==> config.mk <==
export PLATFORM = asap7
export DESIGN_NAME = uart_tx_serialiser
export DESIGN_NICKNAME = d
export VERILOG_FILES = /design/src/rtl/uart_tx_serialiser.sv
export SDC_FILE = /design/constraint.sdc
export NUM_CORES = 1
export LEC_CHECK = 0
export BUFFER_PORTS_ARGS = -buffer_cell BUFx2_ASAP7_75t_R
export CAP_MARGIN = 25
export CORE_ASPECT_RATIO = 1.5
export CORE_MARGIN = 1
export CORE_UTILIZATION = 61
export CORNER = BC
export CTS_BUF_LIST = BUFx2_ASAP7_75t_R
export DETAILED_ROUTE_END_ITERATION = 8
export GPL_TIMING_DRIVEN = 1
export PLACE_DENSITY = 0.9
export SLEW_MARGIN = 25
export SYNTH_ARGS = -nofsm -noshare
export SYNTH_HDL_FRONTEND = slang
export SYNTH_SLANG_ARGS = --single-unit
==> constraint.sdc <==
# times in ps, capacitances in fF
create_clock -name clk_i -period 279 [get_ports clk_i]
set_input_delay 27.9 -clock clk_i [delete_from_list [all_inputs] [get_ports clk_i]]
set_output_delay 27.9 -clock clk_i [all_outputs]
set_load 10 [all_outputs]
==> src/rtl/uart_tx_serialiser.sv <==
// Purpose : serialise one register-block TX byte onto the UART line as a framed async character.
// Latency : tx_o/tx_busy_o respond 1 cycle after an accepted start; each bit lasts clk_div_i+1 cycles.
// Backpress: none; a start that arrives while a frame is in flight is dropped and flagged on tx_overrun_o.
//
// Ports:
//   clk_i, rst_i      single clock; asynchronous active-high reset
//   tx_start_i        one-cycle send request (CPU write to TX data)
//   tx_data_i         character, sent LSB first
//   clk_div_i         bit period minus one, in clk_i cycles
//   parity_en_i       append parity bit (only with UART_TX_PARITY_EN)
//   parity_odd_i      1 = odd, 0 = even parity (only with UART_TX_PARITY_EN)
//   two_stop_i        1 = two stop bits
//   tx_o              serial line, idles high
//   tx_busy_o         frame in progress
//   tx_done_o         one-cycle pulse on the cycle the frame ends
//   tx_overrun_o      one-cycle pulse after a rejected start
//
// Build option: define UART_TX_PARITY_EN to compile in the PARITY state;
// without it the parity ports are ignored and DATA goes straight to STOP.
module uart_tx_serialiser #(
  parameter int DATA_BITS = 8,
  parameter int DIV_WIDTH = 16
) (
  input  logic                 clk_i,
  input  logic                 rst_i,
  input  logic                 tx_start_i,
  input  logic [DATA_BITS-1:0] tx_data_i,
  input  logic [DIV_WIDTH-1:0] clk_div_i,
  input  logic                 parity_en_i,
  input  logic                 parity_odd_i,
  input  logic                 two_stop_i,
  output logic                 tx_o,
  output logic                 tx_busy_o,
  output logic                 tx_done_o,
  output logic                 tx_overrun_o
);

  localparam int IDX_W = $clog2(DATA_BITS);

  localparam logic [2:0] IDLE   = 3'd0;
  localparam logic [2:0] START  = 3'd1;
  localparam logic [2:0] DATA   = 3'd2;
`ifdef UART_TX_PARITY_EN
  localparam logic [2:0] PARITY = 3'd3;
`endif
  localparam logic [2:0] STOP   = 3'd4;

  localparam logic [DIV_WIDTH-1:0] DIV_ONE  = DIV_WIDTH'(1);
  localparam logic [IDX_W-1:0]     IDX_ONE  = IDX_W'(1);
  localparam logic [IDX_W-1:0]     LAST_IDX = IDX_W'(DATA_BITS - 1);

  logic [2:0]           state;
  logic [DIV_WIDTH-1:0] baud_cnt;   // counts down to 0, 0 marks the last cycle of a bit
  logic [DIV_WIDTH-1:0] div_q;      // divider latched at acceptance
  logic [IDX_W-1:0]     bit_idx;
  logic [DATA_BITS-1:0] shreg;      // shreg[0] is the data bit currently on the line
  logic                 stop_cnt;   // remaining extra stop bits
  logic                 two_stop_q;

`ifdef UART_TX_PARITY_EN
  logic                 par_en_q;
  logic                 par_bit_q;  // parity bit precomputed from the byte at acceptance
`else
  logic                 unused_parity;
  assign unused_parity = parity_en_i ^ parity_odd_i;
`endif

  always_ff @(posedge clk_i or posedge rst_i) begin
    if (rst_i) begin
      state        <= IDLE;
      baud_cnt     <= '0;
      div_q        <= '0;
      bit_idx      <= '0;
      shreg        <= '0;
      stop_cnt     <= 1'b0;
      two_stop_q   <= 1'b0;
`ifdef UART_TX_PARITY_EN
      par_en_q     <= 1'b0;
      par_bit_q    <= 1'b0;
`endif
      tx_o         <= 1'b1;
      tx_busy_o    <= 1'b0;
      tx_done_o    <= 1'b0;
      tx_overrun_o <= 1'b0;
    end else begin
      tx_done_o    <= 1'b0;
      // Only IDLE accepts; the done cycle is already IDLE so back-to-back starts pass.
      tx_overrun_o <= tx_start_i && (state != IDLE);

      if (state == IDLE) begin
        if (tx_start_i) begin
          shreg      <= tx_data_i;
          div_q      <= clk_div_i;
          baud_cnt   <= clk_div_i;
          two_stop_q <= two_stop_i;
          bit_idx    <= '0;
`ifdef UART_TX_PARITY_EN
          par_en_q   <= parity_en_i;
          par_bit_q  <= (^tx_data_i) ^ parity_odd_i;
`endif
          state      <= START;
          tx_o       <= 1'b0;
          tx_busy_o  <= 1'b1;
        end
      end else if (baud_cnt != '0) begin
        baud_cnt <= baud_cnt - DIV_ONE;
      end else begin
        // Bit boundary: reload the period and move to the next bit.
        baud_cnt <= div_q;
        case (state)
          START: begin
            state   <= DATA;
            bit_idx <= '0;
            tx_o    <= shreg[0];
          end
          DATA: begin
            if (bit_idx == LAST_IDX) begin
              state    <= STOP;
              tx_o     <= 1'b1;
              stop_cnt <= two_stop_q;
`ifdef UART_TX_PARITY_EN
              if (par_en_q) begin
                state <= PARITY;
                tx_o  <= par_bit_q;
              end
`endif
            end else begin
              bit_idx <= bit_idx + IDX_ONE;
              shreg   <= shreg >> 1;
              tx_o    <= shreg[1];
            end
          end
`ifdef UART_TX_PARITY_EN
          PARITY: begin
            state    <= STOP;
            tx_o     <= 1'b1;
            stop_cnt <= two_stop_q;
          end
`endif
          STOP: begin
            if (stop_cnt) begin
              stop_cnt <= 1'b0;
            end else begin
              state     <= IDLE;
              tx_o      <= 1'b1;
              tx_busy_o <= 1'b0;
              tx_done_o <= 1'b1;
            end
          end
          default: begin
            state     <= IDLE;
            tx_o      <= 1'b1;
            tx_busy_o <= 1'b0;
          end
        endcase
      end
    end
  end

endmodule

=== Yosys cells after proc, flatten, opt, wreduce, memory -nomap -nowiden ===
Index checks and enable logic that the tools add are counted.

* Bits in registers: 52
* Input port bits: 30

* Multiplexer cells: 36
* Equality and inequality tests: 12
* Reductions and logical operators: 15
* Add/sub/neg operators: 2
* Bitwise gates (word level): 2

{| class="wikitable"
|+ Operator list
! cell !! count
|-
| 16-bit two-way mux || 3
|-
| 8-bit two-way mux || 5
|-
| 3-bit two-way mux || 9
|-
| 4-bit AND reduction || 5
|-
| 16-bit nonzero test || 1
|-
| 16-bit by 1-bit subtractor with 16-bit output, second input constant || 1
|-
| 1-bit two-way mux || 14
|-
| 3-bit != test, second input constant || 3
|-
| 3-bit one-hot mux with 3 select lines || 1
|-
| 2-bit != test, second input constant || 4
|-
| 3-bit equality test, second input constant || 2
|-
| 3-bit one-hot mux with 2 select lines || 1
|-
| 3-bit nonzero test || 2
|-
| 1-bit one-hot mux with 2 select lines || 2
|-
| 2-bit nonzero test || 2
|-
| 3-bit by 1-bit adder with 3-bit output, second input constant || 1
|-
| 3-bit by 1-bit equality test with 1-bit output, second input constant || 1
|-
| 3-bit by 2-bit equality test with 1-bit output, second input constant || 1
|-
| 3-bit zero test || 1
|-
| 1-bit one-hot mux with 3 select lines || 1
|-
| 3-bit AND reduction || 1
|-
| 2-bit by 1-bit != test with 1-bit output, second input constant || 1
|-
| 1-bit NOT || 2
|-
| 2-bit AND reduction || 1
|-
| other kinds (2) || 2
|}

=== Depth between registers and ports, before layout ===
* Depth in word-level cells: 5
* Depth in mapped cells: 8
* Gate-level depth less buffers: 5

=== Least setup slack after synthesis ===
OpenSTA, ideal clock, no wires.

* Kind: reg2reg
* Start: reg baud_cnt[1]
* End: reg state[1]
* Stages on the path, launching flop included: 7
* Data required time: 264.4 ps
* Arrival time: 192.6 ps
* Clock period less this slack: 207.2 ps
* Slack: 71.8 ps
* Path buffers: 1
* Path through: DFFASRHQNx1 -> AND5x2 -> AND4x2 -> OA211x2 -> BUFx3 -> OR2x2 -> OA21x2

* Longest elaborated chain between the ends: 3

{| class="wikitable"
|+ RTL lines
! item !! line !! text
|-
| start, declared || 53 || <nowiki>logic [DIV_WIDTH-1:0] baud_cnt;</nowiki>
|-
| start signal, assigned || 94 || <nowiki>baud_cnt <= clk_div_i;</nowiki>
|-
| start signal, assigned || 106 || <nowiki>baud_cnt <= baud_cnt - DIV_ONE;</nowiki>
|-
| start signal, assigned || 109 || <nowiki>baud_cnt <= div_q;</nowiki>
|-
| 16-bit nonzero test || 105 || <nowiki>end else if (baud_cnt != '0) begin</nowiki>
|-
| 2-bit != test (no source line) || -- ||
|-
| 4-bit AND reduction (no source line) || -- ||
|-
| end signal, assigned || 101 || <nowiki>state <= START;</nowiki>
|-
| end signal, assigned || 112 || <nowiki>state <= DATA;</nowiki>
|-
| end signal, assigned || 118 || <nowiki>state <= STOP;</nowiki>
|-
| end, declared || 52 || <nowiki>logic [2:0] state;</nowiki>
|}

Every way passes these cells.
A chain may end at the register's enable or synchronous reset.

=== Worst setup path in the final report ===
* Start: reg baud_cnt[1]
* End: reg shreg[6]

* Longest elaborated chain between the ends: 3

{| class="wikitable"
|+ RTL lines
! item !! line !! text
|-
| 16-bit nonzero test || 105 ||
|-
| 2-bit != test (no source line) || -- ||
|-
| 4-bit AND reduction (no source line) || -- ||
|-
| end signal, assigned || 92 || <nowiki>shreg <= tx_data_i;</nowiki>
|-
| end signal, assigned || 129 || <nowiki>shreg <= shreg >> 1;</nowiki>
|-
| end, declared || 56 || <nowiki>logic [DATA_BITS-1:0] shreg;</nowiki>
|}

Every way passes these cells.

==> results.md <==
* complete, no violations — outcome
* 61.98% — effective utilization at floorplan
* 583 microns — estimated wirelength of the detail-placed design
* 0 — post-cts gate resize count
* BUFx2_ASAP7_75t_R — clock root buffer
* 43.61 sq um — Cell Area, Synth
* 21.49% — fraction of M3 tracks used by global routing
* 31 — number of buffers inserted by port buffering
* 0.0005965 W — total net switching power
* 39.52% — switching part of the total power
* 16.42% — post-synthesis to final-layout area growth
* 3,130 — vias after detailed routing
* 38 — Cell Rows
* 100.0% — fraction of registers with async set or reset after synthesis
* 0 — number of buffers added for setup after CTS
* 466 — final std cells w/o fill
* 0.5224 — final RePlAce weighted congestion
* 2 — H-tree depth reported by CTS
* 1.719 microns — average wire per standard cell
* 19.55% — GRT M2 Usage
* 8.903 microns — die extent in x
* 0 — Setup violations, final
* 357 — number of fillers in the final layout
* 36 — number of distinct library cells after synthesis
* DFFASRHQNx1_ASAP7_75t_R — biggest area consumer among synthesized cells
* done — TritonCTS clock tree
* 0 — Antenna Diode Count
* 0 — count of max-cap constraint violations
* 52 — flop and latch count out of synthesis
* 50.77 sq um — post-route cell area
* flip-flop — Setup crit end kind
* 1 — Synth warnings
* 2 — number of search-and-repair iterations in the first detailed-routing pass
* 55.0% — combinational fraction of design power
* 0 — number of DRC violations after detailed routing
* 287 ps — Data arrival, critical path
* 1341 microns — wire length of the first global-routing pass
* DFFASRHQNx1_ASAP7_75t_R — Synth Flop Type
* false — RSZ-0062 raised after global routing
* 0.0009127 W — Int Power
* 70.36 sq um — Core ar.
* 45.20% — portion of the post-synthesis area used by sequential elements
* 110.0 sq um — die area
* 45.20% — area share of the largest cell type after synthesis
* 12.36 microns — Die Height
* 17 — count of hold-fix buffers inserted at cts
* primary input to asynchronous set/reset pin — Hold WC Path Type
* 9.589% — Overall Global Routing Usage
* 2.664% — M4 GRT Util
* DFFASRHQNx1_ASAP7_75t_R — leading cell type by number of instances after synthesis
* 52 — clock sink count
* 31.28% — fraction of final layout cells sized beyond drive strength 1
* 15 — Max Fanout on Critical Path
* flip-flop to flip-flop — classification of the worst setup path
* 444 — DP Cell Count
* 4.559 ps — setup skew after layout
* 43 ps — worst-skew pair later-pin latency
* 0.1458 sq um — mean instance size in the synthesized netlist
* 0 — antenna violation net count after detailed routing
* 65.44% — relative slew slack
* 6.717 — number of vias per cell
* 36 — pin count of the biggest net entering global routing
* 2 — buffer depth of the longest clock path
* 29,730 nW/um^2 — power per standard cell area
* 30 ps — clock input transition at the sequential cells of the worst setup and hold paths
* 34 — io pins
* 49.16 sq um — placed instance area
* 37.9% — fraction of power consumed by sequential logic
* flip-flop — sort of element at the start of the critical path
* 7.0% — proportion of power drawn by the clock network
* 23.27 nW — leakage power figure
* 3859 MHz — f_max
* 0 ps — setup tns final
* 110.6 ps — transition time at the pin with the least slew margin
* 2,950 — number of global-route vias before repair
* 422 — final net count
* 0.006481 V — largest vdd supply drop
* DFFASRHQNx1_ASAP7_75t_R, AO21x1_ASAP7_75t_R, INVx1_ASAP7_75t_R — commonest cells in the netlist
* 29 — number of violations reported at the end of detailed-routing iteration 0
* DFFASRHQNx1_ASAP7_75t_R, AO21x1_ASAP7_75t_R, OA21x2_ASAP7_75t_R — top area cells in the synthesized netlist
* 0 — total congestion overflow after global routing
* 0 — number of pins with negative max-slew slack in the final report
* 5 — TritonCTS Buffers
* 801 microns — Routed WL
* 0 — hold violation total from the final report
* 299 — synthesized netlist cell count
* 307 ps — required arrival time at the worst endpoint
* M3 — most used routing layer
* 92.88% — period utilization
* 259.1 ps — final critical path time including I/O delays and setup
-- power groups by stage --
stage	logic [W]	clock network [W]	registers, W
floorplan	0.000787	0	0.000554
global placement	0.000804	0	0.000577
detailed placement	0.000818	0	0.000582
CTS	0.000826	0.000106	0.000572
global route	0.000865	0.000112	0.000581
finish	0.000831	0.000106	0.000572
-- critical path, stage by stage, from the launching register on --
cell and delay [ps]:
DFFASRHQNx1_ASAP7_75t_R 58, AND5x2_ASAP7_75t_R 39, AND4x2_ASAP7_75t_R 52, OA21x2_ASAP7_75t_R 36, NOR2x1_ASAP7_75t_R 35, AOI21x1_ASAP7_75t_R 15
-- through the flow --
| step | utilization (%) | setup WS (ps) | power (W) | hold WS [ps] |
|---|---|---|---|---|
| global placement | 69.87 | 34.69 | 0.001382 | 38.69 |
| CTS | 72.15 | 25.36 | 0.001504 | 6.506 |
| detailed placement | 69.87 | 30.58 | 0.001399 | 39.41 |
| floorplan | - | 71.76 | 0.001341 | 30.82 |
| global route | 72.15 | 14.08 | 0.001558 | 6.086 |
| finish | 72.15 | 19.86 | 0.001509 | 5.461 |
-- cells by family (layout without fill, tap and decap cells) --
group	after synthesis	count (layout)	share of synthesized area, %
buffers and inverters	59	99	8.191
AOI/OAI and AO/OA	114	114	28.42
xor gates and xnor gates	9	9	3.310
and+or+nand+nor	64	64	14.78
other	1	52	0.1003
DFF	52	52	45.20
-- sequential cells by signal (all words and copies together) (netlist names), 3 cells and up --
signal	cells
baud_cnt	16
shreg	8
state	3
div_q	16
bit_idx	3
-- worst paths after layout --
| check | start | endpoint | slack, ps | cells after the start |
|---|---|---|---|---|
| setup / recovery | baud_cnt[1] | shreg[6] | 20 | 5 |
| max in group asynchronous | rst_i | shreg[6] | 207 | 3 |
| min in group clk_i | clk_div_i[0] | baud_cnt[0] | 8 | 3 |
| setup reg to reg | baud_cnt[1] | shreg[6] | 20 | 5 |
| hold reg to reg | shreg[4] | shreg[4] | 40 | 1 |
| hold / removal | rst_i | bit_idx[2] | 5 | 2 |
-- layout by cell type (no fill, tap or decap) --
| cell | n |
|---|---|
| BUFx2_ASAP7_75t_R | 53 |
| DFFASRHQNx1_ASAP7_75t_R | 52 |
| TIEHIx1_ASAP7_75t_R | 52 |
| AO21x1_ASAP7_75t_R | 44 |
| INVx1_ASAP7_75t_R | 38 |
| OA21x2_ASAP7_75t_R | 29 |
| NOR2x1_ASAP7_75t_R | 17 |
| AOI21x1_ASAP7_75t_R | 12 |
| AND4x1_ASAP7_75t_R | 9 |
| NAND2x1_ASAP7_75t_R | 9 |
| XNOR2x2_ASAP7_75t_R | 9 |
| AO221x1_ASAP7_75t_R | 9 |
| AND3x1_ASAP7_75t_R | 8 |
| BUFx3_ASAP7_75t_R | 7 |
| AND2x2_ASAP7_75t_R | 5 |
| AO222x2_ASAP7_75t_R | 5 |
| OR2x2_ASAP7_75t_R | 4 |
| AND5x1_ASAP7_75t_R | 4 |
| AO32x1_ASAP7_75t_R | 4 |
| OAI21x1_ASAP7_75t_R | 3 |
| OR4x1_ASAP7_75t_R | 2 |
| OA211x2_ASAP7_75t_R | 2 |
| AND5x2_ASAP7_75t_R | 1 |
| AND4x2_ASAP7_75t_R | 1 |
| NAND3x2_ASAP7_75t_R | 1 |
| OR3x1_ASAP7_75t_R | 1 |
| OA221x2_ASAP7_75t_R | 1 |
| AOI22x1_ASAP7_75t_R | 1 |
| NOR2x2_ASAP7_75t_R | 1 |
| AO221x2_ASAP7_75t_R | 1 |
| AOI211x1_ASAP7_75t_R | 1 |
| AO21x2_ASAP7_75t_R | 1 |
| AO22x1_ASAP7_75t_R | 1 |
| NAND3x1_ASAP7_75t_R | 1 |
| BUFx6f_ASAP7_75t_R | 1 |
-- area by class of cell --
class | instances | area, sq um | share of cell area, %
Sequential cell | 52 | 19.71 | 38.83
Inverter | 38 | 1.662 | 3.274
Timing Repair Buffer | 56 | 4.257 | 8.386
Clock buffer | 5 | 0.3645 | 0.7180
Tap cell | 76 | 2.216 | 4.365
Tie cell | 52 | 2.274 | 4.480
Multi-Input combinational cell | 187 | 20.28 | 39.95
-- layer usage --
layer  wire (microns)  part of all wire, %
M4                 80                   10
M2                261                   33
M6                  0                    0
M3                434                   54
M7                  0                    0
M5                 25                  3.1
(Power assumes the default switching activity.)
